Note: the PDK is modified. The flow below ran on ASAP7 with modified .lib files, in which the cells' delays, pin capacitances and power were randomly rescaled. The results are therefore not those of the original ASAP7. The other PDK files (.lef, .gds, wire RC) are unchanged.

--- config.mk ---
export PLATFORM = asap7
export DESIGN_NAME = countdown_seg7_timer_flat
export DESIGN_NICKNAME = d
export VERILOG_FILES = /design/src/rtl/countdown_seg7_timer_pkg.sv /design/src/rtl/countdown_seg7_timer_if.sv /design/src/rtl/countdown_seg7_timer_bcd_to_seg7.sv /design/src/rtl/countdown_seg7_timer.sv /design/src/flat_wrapper.sv
export SDC_FILE = /design/constraint.sdc
export NUM_CORES = 1
export LEC_CHECK = 0
export ABC_AREA = 1
export BUFFER_PORTS_ARGS = -buffer_cell BUFx4_ASAP7_75t_R
export CAP_MARGIN = 20
export CORE_AREA = 1 1 12.1 12.3
export CORNER = WC
export CTS_CLUSTER_SIZE = 25
export DETAILED_ROUTE_END_ITERATION = 7
export DIE_AREA = 0 0 13.1 13.3
export PLACE_DENSITY_LB_ADDON = 0.25
export SKIP_CTS_REPAIR_TIMING = 1
export SLEW_MARGIN = 20
export SYNTH_ARGS = -nofsm -noshare
export SYNTH_HDL_FRONTEND = slang
export SYNTH_SLANG_ARGS = --single-unit
export WC_NLDM_LIB_FILES = /design/modified/asap7sc7p5t_AO_RVT_SS_nldm_211120.lib /design/modified/asap7sc7p5t_INVBUF_RVT_SS_nldm_220122.lib /design/modified/asap7sc7p5t_OA_RVT_SS_nldm_211120.lib /design/modified/asap7sc7p5t_SIMPLE_RVT_SS_nldm_211120.lib /design/modified/asap7sc7p5t_SEQ_RVT_SS_nldm_220123.lib
--- constraint.sdc ---
# times in ps, capacitances in fF
create_clock -name clk -period 531 [get_ports clk]
set_input_delay 53.1 -clock clk [delete_from_list [all_inputs] [get_ports clk]]
set_output_delay 53.1 -clock clk [all_outputs]
set_load 3 [all_outputs]
--- src/rtl/countdown_seg7_timer_pkg.sv ---
// Shared constants and types for the countdown display path.
// SEG_DIGIT holds the active-low gfedcba patterns for 0..9.
// SEG_BLANK turns every segment off.
// cd_state_t is the timer FSM state encoding.
package traffic_disp_pkg;

    localparam logic [6:0] SEG_BLANK = 7'b1111111;

    localparam logic [6:0] SEG_DIGIT [0:9] = '{
        7'b1000000, 7'b1111001, 7'b0100100, 7'b0110000, 7'b0011001,
        7'b0010010, 7'b0000010, 7'b1111000, 7'b0000000, 7'b0010000
    };

    typedef enum logic [1:0] {ST_IDLE, ST_RUN, ST_PAUSE, ST_DONE} cd_state_t;

endpackage

--- src/rtl/countdown_seg7_timer_if.sv ---
// Bundle of control and display signals for countdown_seg7_timer.
//   master: drives load/load_value/start/pause and observes the outputs.
//   slave : the timer itself.
interface countdown_seg7_timer_if #(
    parameter int NUM_DIGITS = 2
);
    logic                    load;
    logic [4*NUM_DIGITS-1:0] load_value;
    logic                    start;
    logic                    pause;
    logic [7*NUM_DIGITS-1:0] hex_out;
    logic                    running;
    logic                    done;

    modport master (output load, load_value, start, pause,
                    input  hex_out, running, done);
    modport slave  (input  load, load_value, start, pause,
                    output hex_out, running, done);
endinterface

--- src/rtl/countdown_seg7_timer_bcd_to_seg7.sv ---
// Combinational BCD to active-low 7-segment decoder (gfedcba).
//   bcd   : digit value; codes 10..15 display as blank
//   blank : force all segments off
//   seg   : segment drive
module bcd_to_seg7
    import traffic_disp_pkg::*;
(
    input  logic [3:0] bcd,
    input  logic       blank,
    output logic [6:0] seg
);
    always_comb begin
        seg = SEG_BLANK;
        if (!blank && bcd <= 4'd9) seg = SEG_DIGIT[bcd];
    end
endmodule

--- src/rtl/countdown_seg7_timer.sv ---
// BCD countdown timer with registered N-digit 7-segment drive.
//   clk, rst_n : rising-edge clock, asynchronous active-low reset
//   bus        : load/load_value/start/pause in, hex_out/running/done out
// Optional feature: define COUNTDOWN_BLINK_EN to blink the "0" display
// in DONE on every prescaler wrap; otherwise DONE shows a static "0"
// and the prescaler is held at 0.
// Outputs are flops loaded from the next-state values, so they change
// on the same edge as the count/state they describe.
module countdown_seg7_timer
    import traffic_disp_pkg::*;
#(
    parameter int NUM_DIGITS = 2,
    parameter int TICK_DIV   = 50_000_000
) (
    input  logic                  clk,
    input  logic                  rst_n,
    countdown_seg7_timer_if.slave bus
);
    localparam int             PW        = $clog2(TICK_DIV);
    localparam logic [PW-1:0]  PRESC_MAX = PW'(TICK_DIV - 1);

    cd_state_t                   state_q, state_d;
    logic [NUM_DIGITS-1:0][3:0]  count_q, count_d, load_bcd, dec_val;
    logic [PW-1:0]               presc_q, presc_d;
    logic                        blink_q, blink_d;
    logic [NUM_DIGITS-1:0]       blank;
    logic [NUM_DIGITS-1:0][6:0]  seg;
    logic [7*NUM_DIGITS-1:0]     hex_q;
    logic                        running_q, done_q;
    logic                        borrow, lead, count_zero, dec_zero, wrap;

    // Load sanitising and BCD borrow-chain decrement.
    always_comb begin
        borrow = 1'b1;
        for (int i = 0; i < NUM_DIGITS; i++) begin
            load_bcd[i] = (bus.load_value[i*4 +: 4] > 4'd9) ? 4'd0 : bus.load_value[i*4 +: 4];
            dec_val[i]  = count_q[i];
            if (borrow) begin
                if (count_q[i] == 4'd0) begin
                    dec_val[i] = 4'd9;
                end else begin
                    dec_val[i] = count_q[i] - 4'd1;
                    borrow     = 1'b0;
                end
            end
        end
        count_zero = (count_q == '0);
        dec_zero   = (dec_val == '0);
        wrap       = (presc_q == PRESC_MAX);
    end

    always_comb begin
        state_d = state_q;
        count_d = count_q;
        presc_d = presc_q;
        blink_d = blink_q;
        if (bus.load) begin
            count_d = load_bcd;
            presc_d = '0;
            blink_d = 1'b0;
            state_d = bus.start ? ST_RUN : ST_IDLE;
        end else begin
            case (state_q)
                ST_IDLE: if (!bus.pause && bus.start) begin
                    presc_d = '0;
                    state_d = count_zero ? ST_DONE : ST_RUN;
                end
                ST_RUN: begin
                    if (bus.pause) begin
                        state_d = ST_PAUSE;
                    end else if (count_zero) begin
                        // only reachable through load+start with a zero value
                        presc_d = '0;
                        state_d = ST_DONE;
                    end else if (wrap) begin
                        presc_d = '0;
                        count_d = dec_val;
                        if (dec_zero) state_d = ST_DONE;
                    end else begin
                        presc_d = presc_q + 1'b1;
                    end
                end
                ST_PAUSE: if (!bus.pause && bus.start) state_d = ST_RUN;
                ST_DONE: begin
`ifdef COUNTDOWN_BLINK_EN
                    if (wrap) begin
                        presc_d = '0;
                        blink_d = !blink_q;
                    end else begin
                        presc_d = presc_q + 1'b1;
                    end
`else
                    presc_d = '0;
`endif
                end
                default: state_d = ST_IDLE;
            endcase
        end
    end

    // Leading-zero blanking from the top digit down; digit0 only blanks
    // during the off phase of the DONE blink.
    always_comb begin
        lead = 1'b1;
        for (int i = NUM_DIGITS - 1; i >= 1; i--) begin
            lead     = lead && (count_d[i] == 4'd0);
            blank[i] = lead || blink_d;
        end
        blank[0] = blink_d;
    end

    for (genvar g = 0; g < NUM_DIGITS; g++) begin : g_dig
        bcd_to_seg7 u_seg (.bcd(count_d[g]), .blank(blank[g]), .seg(seg[g]));
    end

    always_ff @(posedge clk or negedge rst_n) begin
        if (!rst_n) begin
            state_q    <= ST_IDLE;
            count_q    <= '0;
            presc_q    <= '0;
            blink_q    <= 1'b0;
            hex_q      <= {NUM_DIGITS{SEG_BLANK}};
            hex_q[6:0] <= SEG_DIGIT[0];
            running_q  <= 1'b0;
            done_q     <= 1'b0;
        end else begin
            state_q   <= state_d;
            count_q   <= count_d;
            presc_q   <= presc_d;
            blink_q   <= blink_d;
            hex_q     <= seg;
            running_q <= (state_d == ST_RUN);
            done_q    <= (state_d == ST_DONE) && (state_q != ST_DONE);
        end
    end

    assign bus.hex_out = hex_q;
    assign bus.running = running_q;
    assign bus.done    = done_q;

endmodule

--- src/flat_wrapper.sv ---
// flat-port wrapper written by rule: the top's interface ports become plain ports
module countdown_seg7_timer_flat import traffic_disp_pkg::*;
#(
    parameter int NUM_DIGITS = 2,
    parameter int TICK_DIV   = 50_000_000
)
  (clk, rst_n, bus_load, bus_load_value, bus_start, bus_pause, bus_hex_out, bus_running, bus_done);
  countdown_seg7_timer_if #(.NUM_DIGITS(NUM_DIGITS)) bus_i ();
  input  logic clk;
  input  logic rst_n;
  input wire logic [$bits(bus_i.load)-1:0] bus_load;
  input wire logic [$bits(bus_i.load_value)-1:0] bus_load_value;
  input wire logic [$bits(bus_i.start)-1:0] bus_start;
  input wire logic [$bits(bus_i.pause)-1:0] bus_pause;
  output wire logic [$bits(bus_i.hex_out)-1:0] bus_hex_out;
  output wire logic [$bits(bus_i.running)-1:0] bus_running;
  output wire logic [$bits(bus_i.done)-1:0] bus_done;
  assign bus_i.load = bus_load;
  assign bus_i.load_value = bus_load_value;
  assign bus_i.start = bus_start;
  assign bus_i.pause = bus_pause;
  assign bus_hex_out = bus_i.hex_out;
  assign bus_running = bus_i.running;
  assign bus_done = bus_i.done;
  countdown_seg7_timer #(.NUM_DIGITS(NUM_DIGITS), .TICK_DIV(TICK_DIV)) u_core (.clk(clk), .rst_n(rst_n), .bus(bus_i));
endmodule
--- asap7_excerpts/config.mk ---
# Some lines of asap7/config.mk
# A value set with ?= is a default, which the design's own settings replace.
export DONT_USE_CELLS          = *x1p*_ASAP7* *xp*_ASAP7*
export DONT_USE_CELLS          += SDF* ICG*
export MIN_ROUTING_LAYER       ?= M2
export MIN_CLK_ROUTING_LAYER   ?= M4
export MAX_ROUTING_LAYER       ?= M7
--- asap7_excerpts/tech.lef ---
# Some lines of asap7/lef/asap7_tech_1x_201209.lef
LAYER M1
  TYPE ROUTING ;
  DIRECTION VERTICAL ;
  PITCH 0.036 ;
  WIDTH 0.018 ;
END M1
LAYER M2
  TYPE ROUTING ;
  DIRECTION HORIZONTAL ;
  WIDTH 0.018 ;
  PITCH 0.045 0.036 ;
END M2
LAYER M3
  TYPE ROUTING ;
  DIRECTION VERTICAL ;
  PITCH 0.036 ;
  WIDTH 0.018 ;
END M3
LAYER M4
  TYPE ROUTING ;
  DIRECTION HORIZONTAL ;
  PITCH 0.048 ;
  WIDTH 0.024 ;
END M4
LAYER M5
  TYPE ROUTING ;
  DIRECTION VERTICAL ;
  PITCH 0.048 ;
  WIDTH 0.024 ;
END M5
LAYER M6
  TYPE ROUTING ;
  DIRECTION HORIZONTAL ;
  PITCH 0.064 ;
  WIDTH 0.032 ;
END M6
LAYER M7
  TYPE ROUTING ;
  DIRECTION VERTICAL ;
  PITCH 0.064 ;
  WIDTH 0.032 ;
  TYPE ROUTING ;
  DIRECTION VERTICAL ;
END M7
# Some lines of asap7/lef/asap7sc7p5t_28_R_1x_220121a.lef
SITE asap7sc7p5t
  CLASS CORE ;
  SIZE 0.054 BY 0.270 ;
END asap7sc7p5t
--- asap7_excerpts/setRC.tcl ---
# Some lines of asap7/setRC.tcl
# kohm/um and fF/um, for estimates until the routed wires are extracted.
set_layer_rc -layer M2 -resistance 4.62311E-02 -capacitance 1.84542E-01
set_layer_rc -layer M3 -resistance 3.63251E-02 -capacitance 1.53955E-01
set_layer_rc -layer M4 -resistance 2.03083E-02 -capacitance 1.89434E-01
set_layer_rc -layer M5 -resistance 1.93005E-02 -capacitance 1.71593E-01
set_layer_rc -layer M6 -resistance 1.18619E-02 -capacitance 1.76146E-01
set_layer_rc -layer M7 -resistance 1.25311E-02 -capacitance 1.47030E-01
set_wire_rc -signal -resistance 3.23151E-02 -capacitance 1.73323E-01
set_wire_rc -clock -resistance 5.13971E-02 -capacitance 1.44549E-01
--- asap7_excerpts/modified/cells.lib ---
/* modified .lib: these are not the original PDK's values */
/* An excerpt, not the whole library; the values are the modified ones that the flow read. It holds,
   for a selection of cell families, the type with the most total area after synthesis of the first
   run. It also covers part of the worst setup path after synthesis of the first run. Delay tables
   are given for some arcs of that path, cut to the rows and columns near its slews and loads.
   Further tables are examples, with their first few index points only. All files have the units and
   conditions of the first. Everything else is left out. */
/* /design/modified/asap7sc7p5t_AO_RVT_SS_nldm_211120.lib (modified) */
library (asap7sc7p5t_AO_RVT_SS_nldm_211120) {
  delay_model : table_lookup;
  capacitive_load_unit (1,ff);
  leakage_power_unit : "1pW";
  time_unit : "1ps";
  voltage_unit : "1V";
  input_threshold_pct_fall : 50;
  input_threshold_pct_rise : 50;
  nom_voltage : 0.63;
  output_threshold_pct_fall : 50;
  output_threshold_pct_rise : 50;
  slew_lower_threshold_pct_fall : 10;
  slew_lower_threshold_pct_rise : 10;
  slew_upper_threshold_pct_fall : 90;
  slew_upper_threshold_pct_rise : 90;
  lu_table_template (delay_template_7x7_x1) {
    variable_1 : input_net_transition;
    variable_2 : total_output_net_capacitance;
  }
  cell (AO21x1_ASAP7_75t_R) {
    area : 0.08748;
    pin (Y) {
      direction : output;
      function : "(A1 * A2) + (B)";
      timing () {
        related_pin : "A1";
        timing_sense : positive_unate;
        timing_type : combinational;
        cell_fall (delay_template_7x7_x1) {
          index_1 ("10, 20");
          index_2 ("0.72, 1.44");
          values ( \
            "25.149, 28.9322", \
            "27.5004, 31.2385" \
          );
        }
      }
    }
    pin (A1) {
      direction : input;
      capacitance : 0.44762;
      rise_capacitance : 0.44762;
      fall_capacitance : 0.441142;
    }
    pin (A2) {
      direction : input;
      capacitance : 0.459579;
      rise_capacitance : 0.459372;
      fall_capacitance : 0.459579;
    }
    pin (B) {
      direction : input;
      capacitance : 0.460353;
      rise_capacitance : 0.457047;
      fall_capacitance : 0.460353;
    }
  }
  cell (AOI21x1_ASAP7_75t_R) {
    area : 0.11664;
    leakage_power () {
      value : 1465.1;
    }
    pin (Y) {
      direction : output;
      function : "(!A1 * !B) + (!A2 * !B)";
    }
    pin (A1) {
      direction : input;
      capacitance : 0.895621;
      rise_capacitance : 0.888105;
      fall_capacitance : 0.895621;
    }
    pin (A2) {
      direction : input;
      capacitance : 0.770256;
      rise_capacitance : 0.770256;
      fall_capacitance : 0.7683;
    }
    pin (B) {
      direction : input;
      capacitance : 0.927724;
      rise_capacitance : 0.927724;
      fall_capacitance : 0.925889;
    }
  }
}
/* /design/modified/asap7sc7p5t_INVBUF_RVT_SS_nldm_220122.lib (modified) */
library (asap7sc7p5t_INVBUF_RVT_SS_nldm_211120) {
  lu_table_template (delay_template_7x7_x1) {
    variable_1 : input_net_transition;
    variable_2 : total_output_net_capacitance;
  }
  cell (BUFx4f_ASAP7_75t_R) {
    area : 0.11664;
    pin (Y) {
      direction : output;
      function : "A";
      timing () {
        related_pin : "A";
        timing_sense : positive_unate;
        timing_type : combinational;
        cell_fall (delay_template_7x7_x1) {
          index_1 ("10, 20");
          index_2 ("5.76, 11.52");
          values ( \
            "24.9368, 30.9535", \
            "27.7282, 33.7446" \
          );
        }
      }
    }
    pin (A) {
      direction : input;
      capacitance : 0.910668;
      rise_capacitance : 0.910668;
      fall_capacitance : 0.909904;
    }
  }
  cell (BUFx6f_ASAP7_75t_R) {
    area : 0.1458;
    leakage_power () {
      value : 3564.36;
    }
    pin (Y) {
      direction : output;
      function : "A";
    }
    pin (A) {
      direction : input;
      capacitance : 1.07447;
      rise_capacitance : 1.07447;
      fall_capacitance : 1.0733;
    }
  }
  cell (INVx1_ASAP7_75t_R) {
    area : 0.04374;
    leakage_power () {
      value : 388.937;
    }
    pin (Y) {
      direction : output;
      function : "!A";
      timing () {
        related_pin : "A";
        timing_sense : negative_unate;
        timing_type : combinational;
        cell_rise (delay_template_7x7_x1) {
          index_1 ("40, 80");
          index_2 ("1.44, 2.88, 5.76");
          values ( \
            "19.5831, 26.9412, 40.4032", \
            "26.2811, 36.4445, 51.4931" \
          );
        }
      }
    }
    pin (A) {
      direction : input;
      capacitance : 0.682944;
      rise_capacitance : 0.682944;
      fall_capacitance : 0.682172;
    }
  }
}
/* /design/modified/asap7sc7p5t_OA_RVT_SS_nldm_211120.lib (modified) */
library (asap7sc7p5t_OA_RVT_SS_nldm_211120) {
  lu_table_template (delay_template_7x7_x1) {
    variable_1 : input_net_transition;
    variable_2 : total_output_net_capacitance;
  }
  cell (OAI21x1_ASAP7_75t_R) {
    area : 0.11664;
    leakage_power () {
      value : 1221.89;
    }
    pin (Y) {
      direction : output;
      function : "(!A1 * !A2) + (!B)";
      timing () {
        related_pin : "A1";
        timing_sense : negative_unate;
        timing_type : combinational;
        cell_rise (delay_template_7x7_x1) {
          index_1 ("5, 10");
          index_2 ("0.72, 1.44");
          values ( \
            "14.2054, 18.601", \
            "15.5315, 19.9063" \
          );
        }
      }
    }
    pin (A1) {
      direction : input;
      capacitance : 0.98711;
      rise_capacitance : 0.98711;
      fall_capacitance : 0.977741;
    }
    pin (A2) {
      direction : input;
      capacitance : 0.839392;
      rise_capacitance : 0.839392;
      fall_capacitance : 0.837599;
    }
    pin (B) {
      direction : input;
      capacitance : 1.12086;
      rise_capacitance : 1.11997;
      fall_capacitance : 1.12086;
    }
  }
}
/* /design/modified/asap7sc7p5t_SIMPLE_RVT_SS_nldm_211120.lib (modified) */
library (asap7sc7p5t_SIMPLE_RVT_SS_nldm_211120) {
  lu_table_template (delay_template_7x7_x1) {
    variable_1 : input_net_transition;
    variable_2 : total_output_net_capacitance;
  }
  power_lut_template (power_template_7x7_x1) {
    variable_1 : input_transition_time;
    variable_2 : total_output_net_capacitance;
  }
  cell (AND2x2_ASAP7_75t_R) {
    area : 0.08748;
    pin (Y) {
      direction : output;
      function : "(A * B)";
      timing () {
        related_pin : "B";
        timing_sense : positive_unate;
        timing_type : combinational;
        cell_fall (delay_template_7x7_x1) {
          index_1 ("10, 20, 40");
          index_2 ("5.76, 11.52, 23.04");
          values ( \
            "35.0933, 46.998, 70.082", \
            "38.0379, 49.946, 73.0873", \
            "43.7981, 55.6351, 78.7456" \
          );
        }
      }
    }
    pin (A) {
      direction : input;
      capacitance : 0.54147;
      rise_capacitance : 0.54147;
      fall_capacitance : 0.528956;
    }
    pin (B) {
      direction : input;
      capacitance : 0.593369;
      rise_capacitance : 0.592764;
      fall_capacitance : 0.593369;
    }
  }
  cell (AND3x1_ASAP7_75t_R) {
    area : 0.08748;
    leakage_power () {
      value : 1100.69;
    }
    pin (Y) {
      direction : output;
      function : "(A * B * C)";
    }
    pin (A) {
      direction : input;
      capacitance : 0.663888;
      rise_capacitance : 0.661926;
      fall_capacitance : 0.663888;
    }
    pin (B) {
      direction : input;
      capacitance : 0.618471;
      rise_capacitance : 0.618471;
      fall_capacitance : 0.607401;
    }
    pin (C) {
      direction : input;
      capacitance : 0.617515;
      rise_capacitance : 0.617515;
      fall_capacitance : 0.604305;
    }
  }
  cell (NAND2x1_ASAP7_75t_R) {
    area : 0.08748;
    leakage_power () {
      value : 540.547;
    }
    pin (Y) {
      direction : output;
      function : "(!A) + (!B)";
      timing () {
        related_pin : "B";
        timing_sense : negative_unate;
        timing_type : combinational;
        cell_fall (delay_template_7x7_x1) {
          index_1 ("10, 20");
          index_2 ("1.44, 2.88, 5.76");
          values ( \
            "9.0452, 13.1763, 21.4028", \
            "11.2588, 15.3873, 23.6124" \
          );
        }
      }
      internal_power () {
        related_pin : "B";
        rise_power (power_template_7x7_x1) {
          index_1 ("5, 10");
          index_2 ("0.72, 1.44");
          values ( \
            "0.151737, 0.156483", \
            "0.145505, 0.151448" \
          );
        }
      }
    }
    pin (A) {
      direction : input;
      capacitance : 1.11913;
      rise_capacitance : 1.11913;
      fall_capacitance : 1.07983;
    }
    pin (B) {
      direction : input;
      capacitance : 1.11858;
      rise_capacitance : 1.11847;
      fall_capacitance : 1.11858;
    }
  }
  cell (NOR2x1_ASAP7_75t_R) {
    area : 0.08748;
    leakage_power () {
      value : 1082.02;
    }
    pin (Y) {
      direction : output;
      function : "(!A * !B)";
      internal_power () {
        related_pin : "B";
        rise_power (power_template_7x7_x1) {
          index_1 ("5, 10, 20");
          index_2 ("0.72, 1.44");
          values ( \
            "0.139669, 0.141702", \
            "0.135924, 0.138363", \
            "0.132903, 0.134887" \
          );
        }
      }
    }
    pin (A) {
      direction : input;
      capacitance : 1.14705;
      rise_capacitance : 1.11397;
      fall_capacitance : 1.14705;
    }
    pin (B) {
      direction : input;
      capacitance : 1.1659;
      rise_capacitance : 1.1659;
      fall_capacitance : 1.1638;
    }
  }
  cell (NOR2x2_ASAP7_75t_R) {
    area : 0.1458;
    pin (Y) {
      direction : output;
      function : "(!A * !B)";
      timing () {
        related_pin : "B";
        timing_sense : negative_unate;
        timing_type : combinational;
        cell_rise (delay_template_7x7_x1) {
          index_1 ("5, 10, 20, 40");
          index_2 ("1.44, 2.88, 5.76");
          values ( \
            "7.03716, 9.74991, 15.0435", \
            "7.85095, 10.5933, 15.9178", \
            "9.50652, 12.2438, 17.5665", \
            "11.8233, 15.4338, 21.1726" \
          );
        }
      }
    }
    pin (A) {
      direction : input;
      capacitance : 2.20836;
      rise_capacitance : 2.14542;
      fall_capacitance : 2.20836;
    }
    pin (B) {
      direction : input;
      capacitance : 2.35121;
      rise_capacitance : 2.35121;
      fall_capacitance : 2.34813;
    }
  }
  cell (OR3x1_ASAP7_75t_R) {
    area : 0.08748;
    leakage_power () {
      value : 1033.5;
    }
    pin (Y) {
      direction : output;
      function : "(A) + (B) + (C)";
      timing () {
        related_pin : "C";
        timing_sense : positive_unate;
        timing_type : combinational;
        cell_fall (delay_template_7x7_x1) {
          index_1 ("20, 40");
          index_2 ("0.72, 1.44");
          values ( \
            "26.3852, 29.5322", \
            "28.4781, 31.6213" \
          );
        }
      }
    }
    pin (A) {
      direction : input;
      capacitance : 0.593113;
      rise_capacitance : 0.593113;
      fall_capacitance : 0.592314;
    }
    pin (B) {
      direction : input;
      capacitance : 0.551775;
      rise_capacitance : 0.544654;
      fall_capacitance : 0.551775;
    }
    pin (C) {
      direction : input;
      capacitance : 0.552338;
      rise_capacitance : 0.542689;
      fall_capacitance : 0.552338;
    }
  }
  cell (TIEHIx1_ASAP7_75t_R) {
    area : 0.04374;
    leakage_power () {
      value : 0.654542;
    }
    pin (H) {
      direction : output;
      function : "1";
    }
  }
}
/* /design/modified/asap7sc7p5t_SEQ_RVT_SS_nldm_220123.lib (modified) */
library (asap7sc7p5t_SEQ_RVT_SS_nldm_220123) {
  lu_table_template (delay_template_7x7) {
    variable_1 : input_net_transition;
    variable_2 : total_output_net_capacitance;
  }
  power_lut_template (passive_power_template_7x1) {
    variable_1 : input_transition_time;
  }
  cell (DFFASRHQNx1_ASAP7_75t_R) {
    area : 0.37908;
    leakage_power () {
      value : 2162.37;
    }
    pin (QN) {
      direction : output;
      function : "IQN";
      timing () {
        related_pin : "CLK";
        timing_sense : non_unate;
        timing_type : rising_edge;
        cell_fall (delay_template_7x7) {
          index_1 ("5, 10");
          index_2 ("1.44, 2.88, 5.76");
          values ( \
            "67.2738, 77.9205, 93.333", \
            "68.6637, 79.3125, 94.7145" \
          );
        }
      }
    }
    pin (CLK) {
      direction : input;
      capacitance : 0.512099;
      rise_capacitance : 0.512099;
      fall_capacitance : 0.511407;
      internal_power () {
        when : "(!D * !RESETN * !SETN * !QN)";
        rise_power (passive_power_template_7x1) {
          index_1 ("5, 10");
          values ( \
            "0.201655, 0.200161" \
          );
        }
      }
    }
    pin (D) {
      direction : input;
      capacitance : 0.622817;
      rise_capacitance : 0.622817;
      fall_capacitance : 0.615598;
    }
    pin (RESETN) {
      direction : input;
      capacitance : 0.830749;
      rise_capacitance : 0.830749;
      fall_capacitance : 0.827258;
    }
    pin (SETN) {
      direction : input;
      capacitance : 1.21116;
      rise_capacitance : 1.21116;
      fall_capacitance : 1.21056;
    }
    ff (IQN,IQNN) {
      clear : "!SETN";
      clocked_on : "CLK";
      next_state : "!D";
      preset : "!RESETN";
    }
  }
}
# results with the modified .lib
### Word-level counts from Yosys, hierarchy flattened

Memories as Yosys holds them, arrays and structs flattened.
Index checks and enable logic that the tools add are counted.

* $lt $le $gt $ge: 6
* $add $sub $neg: 3
* reductions and logical operators: 16
* equality and inequality tests: 9
* bitwise gates (word level): 2
* muxes and demuxes: 34

Operators with widths (number)
* 26-bit two-way mux: 5
* 26-bit one-hot mux with 3 select lines: 1
* 7-bit two-way mux: 6
* 8-bit two-way mux: 5
* 26-bit by 1-bit adder with 26-bit output (second input constant): 1
* 26-bit equality test (second input constant): 1
* 4-bit two-way mux: 5
* 8-bit logical NOT: 2
* 2-bit two-way mux: 8
* 4-bit logical NOT: 3
* 5-bit >= comparator (second input constant): 2
* 4-bit inverter with 5-bit output: 2
* 4-bit > comparator (second input constant): 2
* 4-bit <= comparator (second input constant): 2
* 4-bit by 1-bit subtractor with 4-bit output (second input constant): 2
* 2-bit equality test (second input constant): 3
* 2-bit one-hot mux with 3 select lines: 1
* 2-bit by 1-bit equality test with 1-bit output (second input constant): 2
* 1-bit logical AND: 4
* 4-bit nonzero test: 1
* 1-bit logical NOT: 3
* 1-bit two-way mux: 3
* 3-bit by 2-bit inequality test with 1-bit output (second input constant): 1
* 3-bit inequality test (second input constant): 1
* other kinds (4): 4

* output and inout port bits: 16
* memory bits (read-only): 224
* register bits: 53
* word-level logic and storage cells: 80
* memories: 2
* input port bits: 13

Memories
* (no name shown): depth 16, bits a word 7, read ports 1, clocked after memory_dff 0, wr ports 0, RTL line countdown_seg7_timer_bcd_to_seg7.sv:14 `if (!blank && bcd <= 4'd9) seg = SEG_DIGIT[bcd];`
* (no name shown): depth 16, bits a word 7, read ports 1, clocked after memory_dff 0, wr ports 0, RTL line countdown_seg7_timer_bcd_to_seg7.sv:14

### Depth between registers and ports, before layout

Gate-level depths: netlist of the first run.

* word-level depth: 13
* mapped depth: 14

### Cells and area by module

Synthesis of the first run repeated with hierarchy kept, for this count alone.

* cell total of the unflattened synthesis: 425
* area, all modules: 53.990 um^2

Modules (own cells, without submodules)
* countdown_seg7_timer: area each 47.137 um^2, times used 1, cells each 356, sequential area each 20.091 um^2
* bcd_to_seg7 (u_core.g_dig[0].u_seg): area each 3.660 um^2, times used 1, cells each 37, sequential area each 0.000 um^2
* bcd_to_seg7 (u_core.g_dig[1].u_seg): area each 3.193 um^2, times used 1, cells each 32, sequential area each 0.000 um^2

### Worst setup path after synthesis of the first run

OpenSTA, ideal clock, no wires.

* path type: register -> register
* start: register u_core.state_q[1]
* end: register u_core.presc_q[25]
* buffers on the path: 1
* path slack: 167.3 ps
* stages on the path, launching flop included: 12
* data arrival time: 338.9 ps
* library setup time: 24.8 ps
* path through: DFFASRHQNx1 INVx1 AOI211x1 AND2x2 OR3x1 BUFx4f NOR2x2 NAND2x1 NOR2x2 NAND2x1 AO21x1 NOR2x1

* longest elaborated chain between the ends: 3
* elaborated cells between the ends (all ways): 9

Ends and longest elaborated chain
* start, declared: RTL line countdown_seg7_timer.sv:22 `cd_state_t state_q, state_d;`
* start signal, assigned: RTL line countdown_seg7_timer.sv:127 `state_q <= state_d;`
* 2-bit by 1-bit equality test with 1-bit output (tied with other cells): RTL line countdown_seg7_timer.sv:63 `case (state_q)`
* 3-bit inequality test (no line) (tied with other cells)
* 3-bit AND reduction (no line) / 26-bit two-way mux (equally long branches)
* end signal, assigned: RTL line countdown_seg7_timer.sv:129 `presc_q <= presc_d;`
* end, declared: RTL line countdown_seg7_timer.sv:24 `logic [PW-1:0] presc_q, presc_d;`

Several ways; a longest one is shown, not always the timed one.
A chain may end at the register's enable or synchronous reset.

### Final worst setup path of the first run

* start: register u_core.presc_q[18]
* end: register u_core.presc_q[8]

* longest elaborated chain between the ends: 6

Ends and longest elaborated chain
* 26-bit equality test: RTL line countdown_seg7_timer.sv:49 `wrap = (presc_q == PRESC_MAX);`
* 26-bit two-way mux: RTL line countdown_seg7_timer.sv:75 `end else if (wrap) begin`
* 26-bit two-way mux: RTL line countdown_seg7_timer.sv:71 `end else if (count_zero) begin`
* 26-bit two-way mux: RTL line countdown_seg7_timer.sv:69 `if (bus.pause) begin`
* 26-bit one-hot mux with 3 select lines: RTL line countdown_seg7_timer.sv:63
* 26-bit two-way mux: RTL line countdown_seg7_timer.sv:57 `if (bus.load) begin`

Every way passes these cells. The select of a mux whose other input is x is not followed.

### Cells and area after synthesis of the first run, for the excerpt's cell types

Instances and area
* DFFASRHQNx1: number 53, area 20.091 um^2
* NOR2x1: number 61, area 5.336 um^2
* NAND2x1: number 56, area 4.899 um^2
* INVx1: number 67, area 2.931 um^2
* AOI21x1: number 22, area 2.566 um^2
* OAI21x1: number 17, area 1.983 um^2
* AND3x1: number 19, area 1.662 um^2
* NOR2x2: number 9, area 1.312 um^2
* OR3x1: number 12, area 1.050 um^2
* BUFx6f: number 5, area 0.729 um^2
* AND2x2: number 8, area 0.700 um^2
* AO21x1: number 8, area 0.700 um^2
* BUFx4f: number 2, area 0.233 um^2
* TIEHIx1: number 1, area 0.044 um^2
* other types (19): number 74, area 9.360 um^2
* total: number 414, area 53.596 um^2

### Cell delays on the worst setup path before layout of the first run

OpenSTA, ideal clock, no wires.

* path type: register -> register
* clock arrival at the launching flip-flop: 0.0 ps

Arcs
* DFFASRHQNx1: arc CLK->QN, edge in and out rise->fall, input slew 0.0 ps, load 3.86 fF, arc delay 81.8 ps
* INVx1: arc A->Y, edge in and out fall->rise, input slew 51.9 ps, load 3.17 fF, arc delay 31.2 ps
* AOI211x1: arc A2->Y, edge in and out rise->fall, input slew 40.9 ps, load 1.44 fF, arc delay 31.8 ps
* AND2x2: arc B->Y, edge in and out fall->fall, input slew 38.3 ps, load 7.76 fF, arc delay 47.4 ps
* OR3x1: arc C->Y, edge in and out fall->fall, input slew 37.4 ps, load 0.91 fF, arc delay 29.0 ps
* BUFx4f: arc A->Y, edge in and out fall->fall, input slew 11.9 ps, load 7.28 fF, arc delay 27.0 ps
* NOR2x2: arc B->Y, edge in and out fall->rise, input slew 19.5 ps, load 2.77 fF, arc delay 11.9 ps
* NAND2x1: arc B->Y, edge in and out rise->fall, input slew 16.1 ps, load 3.32 fF, arc delay 15.8 ps
* NOR2x2: arc B->Y, edge in and out fall->rise, input slew 23.5 ps, load 2.76 fF, arc delay 12.6 ps
* NAND2x1: arc B->Y, edge in and out rise->fall, input slew 16.6 ps, load 2.21 fF, arc delay 12.7 ps
* AO21x1: arc A1->Y, edge in and out fall->fall, input slew 18.2 ps, load 1.16 fF, arc delay 29.4 ps
* NOR2x1: arc B->Y, edge in and out fall->rise, input slew 16.1 ps, load 0.62 fF, arc delay 8.4 ps

* data arrival time: 338.9 ps
* data required time: 506.2 ps
* path slack: 167.3 ps

# results with the modified .lib
==> flow_summary.yaml, run 1 <==
run_status:
  status: "completed"
global_routing:
  grt_pass1_vias: 3270
  grt_pass1_wl_um: 1472
  grt_start_max_net_pins: 54
  grt_usage_pct: 6.395
  overflow: 0
drt:
  num_vias: 3444
  wl_um: 837
  wl_per_cell_um: 1.461
  drtAntennaViolNets: 0
  drtPass1Iterations: 3
  drt_iter0_drc: 55
  viasPerCell: 6.010
  drcViolationCount: 0
timing:
  timing_hold_violations_final: 0
  slew_viol_final: 0
  finalSetupTns_ps: 0
  period_needed_ps: 420.8
  post-route-period-util_pct: 79.25
  finalSetupViolCount: 0
  tightest_slew_ps: 196.9
  rsz0062_at_grt: "false"
  clock_skew_ps: 7.035
  fin_hold_ws_ps: 19.67
  max_freq_mhz: 2376
  final.setup.worst_slack_ps: 110.2
  maxSlewHeadroom_pct: 38.48
setup_path:
  worstReg2RegEnd: "u_core.presc_q[8]"
  crit_type: "reg -> reg"
  startpoint_type: "register"
  worst-r2r-setup-slack_ps: 110
  required_ps: 576
  critPathMaxStageDelay_ps: 96
  end_kind: "register"
  cp.buffers_inverters: 4
  critPathTopFamily: "buffers and inverters"
  crit_path_frequent_cell: "INVx1"
  cp_cell_sequence: "INVx1, NOR3x1, NAND3x1, OR3x1, INVx1, NOR2x1, NOR2x1, INVx1, BUFx3, AND3x1"
  rr_worst_depth: 10
  cp.arrival_ps: 465
  regToRegStartpoint: "u_core.presc_q[18]"
  crit_fanout: 11
  slowest_stage: "DFFASRHQNx1"
logic_synthesis:
  syn_area_um2: 53.60
  synth_top_area_cell: "DFFASRHQNx1"
  ys_ff_latch: 53
  synth_cells: 414
  yosysUniqueCellTypes: 33
  postSynthAreaPerCell_um2: 0.1295
  synth_flop_cell: "DFFASRHQNx1"
  synth_top_area_share_pct: 37.49
  yosysSeqAreaShare_pct: 37.49
  ys_top_cells_by_area: "DFFASRHQNx1 37%, NOR2x1 10%, NAND2x1 9.1%"
  yosysWarnings: 1
  ys_async_sr_fraction_pct: 100.0
die:
  die_w_um: 13.10
  dieArea_um2: 174.2
  io_pins: 29
  coreArea_um2: 122.5
  die_y_um: 13.30
  initial_utilization_pct: 43.74
  rows: 41
min_path:
  hp-class: "in -> async"
clock_network:
  path_clk_slew_ps: 40
  clkSinkCount: 53
  cts-root-buf: "BUFx4"
  numCtsBuffers: 5
  htree_levels: 2
  clock_latency_ps: 68
  cts_tree: "done"
  clockBufferDepth: 2
place:
  finalWeightedCongestion: 0.5386
  portBuffers: 28
  placed_area_um2: 59.87
  hpwl_um: 673.1
  pre_cts_slack_ps: 115.7
cells_and_area:
  area_growth_syn_to_layout_pct: 13.74
  nets: 503
  num_antenna_cells: 0
  fin_area_um2: 60.96
  final_common_cell: "INVx1"
  drive_gt1_share_pct: 18.53
  final_cell_mix: "67 x INVx1, 61 x NOR2x1, 56 x NAND2x1, 53 x DFFASRHQNx1, 53 x TIEHIx1"
power:
  leakage_nw: 362.4
  p_per_area_mw_per_mm2: 3307
  ir_drop_mv: 1.517
  total_power_w: 0.0002016
run:
  cap_violations: 0
through the flow:
step	utilization, %	instances
global route	49.74	573
CTS	49.74	573
floorplan	-	466
finish	49.74	573
global placement	48.85	565
detailed placement	48.85	565
worst max path at each step:
stage                     cells after the start                 end  slack, ps          startpoint
after floorplan                              11  u_core.presc_q[25]        167   u_core.state_q[1]
after global placement                       10   u_core.presc_q[3]        126  u_core.presc_q[18]
after detailed placement                     10   u_core.presc_q[3]        116  u_core.presc_q[18]
after CTS                                    10   u_core.presc_q[3]        110  u_core.presc_q[18]
after global routing                         10   u_core.presc_q[3]         91  u_core.presc_q[18]
final                                        10   u_core.presc_q[8]        110  u_core.presc_q[18]
logic make-up (layout without fill, tap and decap cells):
logic type	Yosys count	after routing	synth area share, %
buffers and inverters	89	114	9.168
flip-flops	53	53	37.49
AND/OR/NAND/NOR	211	211	40.26
AO/OA/AOI/OAI	60	60	13.00
other	1	53	0.08161
layout make-up:
class                      instances  area [µm²]
fill                             684       61.59
multi-input combinational        271       28.55
sequential                        53       20.09
inverter                          77       3.572
timing repair buffer              29       2.945
tap                               82       2.391
tie                               53       2.318
clock buffer                       7       1.035
clock inverter                     1     0.05832
power by group:
group / internal (W) / switching (W)
Clock: 0.0000326 / 0.0000332
Combinational: 0.0000249 / 0.0000398
Sequential: 0.0000665 / 0.00000435
cell usage after synthesis (3+ instances only):
master / count
OR3x1: 12
AND3x1: 19
INVx1: 67
NAND2x1: 56
OAI21x1: 17
NAND2x2: 6
BUFx6f: 5
AOI21x1: 22
NOR2x2: 9
OA21x2: 6
NOR2x1: 61
AO21x1: 8
AOI211x1: 4
INVx2: 7
OR4x1: 4
NOR3x2: 3
DFFASRHQNx1: 53
OR2x2: 8
NOR3x1: 11
NAND3x1: 9
BUFx2: 4
AND2x2: 8
state kept, by name, indices dropped and copies added (netlist names):
| register | count |
|---|---|
| u_core.bus.hex_out | 14 |
| u_core.count_q | 8 |
| u_core.bus.done | 1 |
| u_core.blink_q | 1 |
| u_core.presc_q | 26 |
| u_core.state_q | 2 |
| u_core.bus.running | 1 |
per-layer routing:
layer	share of wire [%]	wire length (µm)	GRT usage, %
M7	0	0	0
M6	0	0	0
M5	2.4	20	1.820
M4	5.6	47	1.541
M3	50	419	13.02
M2	42	349	14.92
Power figures use the tool's default switching activity.
==> inputs of run 2 (changes only) <==
- clock period: 531 -> 410 ps (I/O delays scaled with it)
# results with the modified .lib
==> run 2 against run 1 <==
Via count shrank 1.5%. Sequential power up 29%. Final cell count increased by 1.4%. Wire length increased by 3.6%. Worst hold slack worse by 11 ps. Critical path type unchanged. Largest cell class unchanged. Largest power group unchanged.
==> flow_summary.yaml, run 2 (synthesized netlist as in run 1, its figures left out) <==
timing:
  max_freq_mhz: 2613
  slew_viol_final: 0
  timing_hold_violations_final: 0
  rsz0062_at_grt: "false"
  period_needed_ps: 382.7
  post-route-period-util_pct: 93.34
  maxSlewHeadroom_pct: 44.74
  tightest_slew_ps: 176.8
  clock_skew_ps: 5.345
  finalSetupTns_ps: 0
  finalSetupViolCount: 0
  final.setup.worst_slack_ps: 27.30
cells_and_area:
  seq_area_um2: 20.09
  fin_area_um2: 61.43
  final_common_cell: "INVx1"
  drive_gt1_share_pct: 19.84
  num_antenna_cells: 0
  largest_register_ffs: 26
  final_cell_mix: "67 x INVx1, 61 x NOR2x1, 56 x NAND2x1, 53 x DFFASRHQNx1, 53 x TIEHIx1"
  nets: 511
  n_fill_cell: 684
  multiInputGateArea_um2: 28.55
  largest-register: "u_core.presc_q"
  area_growth_syn_to_layout_pct: 14.61
setup_path:
  critPathMaxStageDelay_ps: 93
  slowest_stage: "DFFASRHQNx1"
  cp.arrival_ps: 427
  regToRegStartpoint: "u_core.state_q[1]"
  critical_path.startpoint: "u_core.state_q[1]"
  worst-r2r-setup-slack_ps: 27
  startpoint_type: "register"
  worstReg2RegEnd: "u_core.presc_q[11]"
  rr_worst_depth: 10
  required_ps: 454
  cp_cell_sequence: "INVx1, AOI211x1, AND2x2, NOR2x1, NAND2x1, NOR2x1, INVx1, OR3x1, AOI21x1, AND2x2"
  end_kind: "register"
  crit_type: "reg -> reg"
  critical_path.endpoint: "u_core.presc_q[11]"
  crit_fanout: 9
run_status:
  status: "completed"
drt:
  drtAntennaViolNets: 0
  wl_m2_um: 352
  drt_iter0_drc: 90
  m4WireLength_um: 48
  wl_um: 867
  m3_wirelength_um: 440
  wl_per_cell_um: 1.492
  drcViolationCount: 0
  num_vias: 3394
  drtPass1Iterations: 3
  viasPerCell: 5.842
clock_network:
  path_clk_slew_ps: 38
  clock_latency_ps: 67
  clockBufferDepth: 2
  numCtsBuffers: 5
  cts-root-buf: "BUFx4"
  htree_levels: 2
  cts_tree: "done"
  clkSinkCount: 53
die:
  initial_utilization_pct: 43.74
  rows: 41
  dieArea_um2: 174.2
  io_pins: 29
  coreArea_um2: 122.5
  die_y_um: 13.30
  die_w_um: 13.10
run:
  cap_violations: 0
global_routing:
  grt_usage_pct: 6.457
  grt_pass1_vias: 3235
  grt_pass1_wl_um: 1472
  grt_start_max_net_pins: 54
  overflow: 0
min_path:
  hp-class: "in -> reg"
  min_from: "bus_load"
  whs_path_depth: 2
place:
  finalWeightedCongestion: 0.5353
  portBuffers: 28
  placed_area_um2: 60.57
  hpwl_um: 688.6
  pre_cts_slack_ps: 37.11
power:
  ir_drop_mv: 2.113
  p_per_area_mw_per_mm2: 4093
  leakage_nw: 368.8
[run 2: cell type report]
cell class              instances  area share, %
flip-flops and latches         53          32.71
clock inverters                 1        0.09494
repair buffers                 37          5.934
well taps                      82          3.893
multi-input cells             271          46.48
tie cells                      53          3.774
inverters                      77          5.815
clock buffers                   7          1.305
[run 2: per-layer routing]
| metal | up-vias | global-route usage, % | share of wire (%) |
|---|---|---|---|
| M3 | 116 | 12.85 | 51 |
| M4 | 23 | 1.518 | 5.5 |
| M2 | 1853 | 15.24 | 41 |
| M5 | 0 | 2.077 | 2.9 |
| M6 | 0 | 0 | 0 |
| M1 | 1402 | - | - |
| M7 | - | 0 | 0 |
[run 2: critical path: cells and delay by family (launching register included)]
kind | cells | cell delay [ps]
simple gates | 6 | 161
flops | 1 | 93
buf+inv | 2 | 54
compound gates | 2 | 49
[run 2: worst min-delay path by stage]
stage | end
after floorplan | u_core.bus.hex_out[10]
after global placement | u_core.presc_q[5]
after detailed placement | u_core.presc_q[5]
after CTS | u_core.state_q[0]
after global routing | u_core.state_q[0]
final | u_core.state_q[0]
[run 2: through the flow]
stage	utilization (%)	hold slack, ps	std cells	total power, W
after CTS	50.12	7.510	581	0.0002535
after detailed placement	49.42	65.16	573	0.0001805
after global routing	50.12	7.495	581	0.0002615
final	50.12	8.431	581	0.0002514
after floorplan	-	8.868	466	0.0001570
after global placement	49.42	64.18	573	0.0001798
[run 2: power by group]
part           switching [W]  internal, W
combinational      0.0000520    0.0000334
sequential        0.00000567    0.0000861
clock              0.0000424    0.0000315
==> inputs of run 3 (changes only) <==
- RECOVER_POWER: not set -> 50
# results with the modified .lib
==> run 3 against run 2 <==
The flow now finishes with violations (slew limit). Combinational power about the same. Clock-buffer cell count unchanged. Sequential cell count is the same. Clock power about the same. Sequential power is essentially flat. Fmax unchanged. Largest cell class unchanged. Largest power group unchanged.
==> flow_summary.yaml, run 3 (synthesized netlist as in run 1, its figures left out) <==
run_status:
  status: "complete, but fails checks"
  violations: "slew limit"
place:
  hpwl_um: 688.6
  finalWeightedCongestion: 0.5353
  placedCellCount: 573
  portBuffers: 28
  placed_area_um2: 60.57
die:
  io_pins: 29
  die_y_um: 13.30
  rows: 41
  coreArea_um2: 122.5
  dieArea_um2: 174.2
  die_w_um: 13.10
  initial_utilization_pct: 43.74
cells_and_area:
  n_fill_cell: 685
  largest-register: "u_core.presc_q"
  utilization_pct: 50.10
  stdcell_count: 581
  num_antenna_cells: 0
  multiInputGateArea_um2: 28.55
  area_growth_syn_to_layout_pct: 14.55
  final_cell_mix: "67 x INVx1, 61 x NOR2x1, 56 x NAND2x1, 53 x DFFASRHQNx1, 53 x TIEHIx1"
  drive_gt1_share_pct: 19.84
  nets: 511
  largest_register_ffs: 26
  seq_area_um2: 20.09
  fin_area_um2: 61.40
  final_common_cell: "INVx1"
global_routing:
  grt_pass1_wl_um: 1472
  grt_pass1_vias: 3235
  grt_usage_pct: 6.457
  grt_start_max_net_pins: 54
  overflow: 0
timing:
  maxSlewHeadroom_pct: -3.455
  rsz0062_at_grt: "false"
  finalSetupTns_ps: 0
  clock_skew_ps: 5.342
  finalSetupViolCount: 0
  tightest_slew_ps: 331.1
  max_freq_mhz: 2613
  period_needed_ps: 382.7
  timing_hold_violations_final: 0
  post-route-period-util_pct: 93.34
  slew_viol_final: 54
clock_network:
  clock_latency_ps: 67
  numCtsBuffers: 5
  clockBufferDepth: 2
  clkSinkCount: 53
  path_clk_slew_ps: 38
  htree_levels: 2
  cts_tree: "done"
  cts-root-buf: "BUFx4"
setup_path:
  cp_cell_sequence: "INVx1, AOI211x1, AND2x2, NOR2x1, NAND2x1, NOR2x1, INVx1, OR3x1, AOI21x1, AND2x2"
  cp.arrival_ps: 427
  end_kind: "register"
  slowest_stage: "DFFASRHQNx1"
  crit_type: "reg -> reg"
  critPathMaxStageDelay_ps: 93
  required_ps: 454
  startpoint_type: "register"
  crit_fanout: 9
drt:
  wl_per_cell_um: 1.492
  drtPass1Iterations: 3
  drtAntennaViolNets: 0
  wl_um: 867
  drt_iter0_drc: 90
  viasPerCell: 5.842
  drcViolationCount: 0
  num_vias: 3394
power:
  ir_drop_mv: 2.113
  p_per_area_mw_per_mm2: 4094
  total_power_w: 0.0002514
  leakage_nw: 368.4
run:
  cap_violations: 0
min_path:
  hp-class: "in -> reg"
run 3: changes by cell type in the layout (fill, tap and decap cells not counted):
cell / delta
BUFx2: +1
BUFx4: -1
run 3: layout make-up:
type                    count  share of cell area (%)
clock inverters             1                 0.09499
inverters                  77                   5.818
clock buffers               7                   1.306
flip-flops and latches     53                   32.72
well taps                  82                   3.895
multi-input cells         271                   46.50
tie cells                  53                   3.776
repair buffers             37                   5.889
run 3: critical path: cells and delay by family (launching register included):
family,cells,cell delay [ps]
AND/OR/NAND/NOR,6,161
flip-flops,1,93
buffers and inverters,2,54
AO/OA/AOI/OAI,2,49
run 3: worst paths after layout:
check	startpoint	to	slack [ps]	cells past startpoint
worst max-delay path	u_core.state_q[1]	u_core.presc_q[11]	27	10
worst min register to register	u_core.presc_q[5]	u_core.presc_q[5]	63	1
worst min-delay path	bus_load	u_core.state_q[0]	8	2
worst max register to register	u_core.state_q[1]	u_core.presc_q[11]	27	10
min in group asynchronous	rst_n	u_core.count_q[5]	52	1
max in group asynchronous	rst_n	u_core.bus.hex_out[6]	244	1
run 3: layer usage:
metal / part of all wire, % / global-route usage, % / wire length [µm] / vias to the layer above
M7: 0 / 0 / 0 / -
M6: 0 / 0 / 0 / 0
M5: 2.9 / 2.077 / 25 / 0
M4: 5.5 / 1.518 / 48 / 23
M3: 51 / 12.85 / 440 / 116
M2: 41 / 15.24 / 352 / 1853
M1: - / - / - / 1402
run 3: where the power goes:
part | leakage (nW) | switching, W | internal (W)
clock | 9.15 | 0.0000424 | 0.0000315
combinational | 301 | 0.0000520 | 0.0000333
sequential | 58.6 | 0.00000567 | 0.0000861
total | 368 | 0.000100 | 0.000151
run 3: stage by stage:
stage | worst slack (ps) | hold slack [ps]
global placement | 40.96 | 64.18
global route | 16.63 | 7.495
CTS | 29.68 | 7.510
floorplan | 46.26 | 8.868
finish | 27.30 | 8.431
detailed placement | 37.11 | 65.16
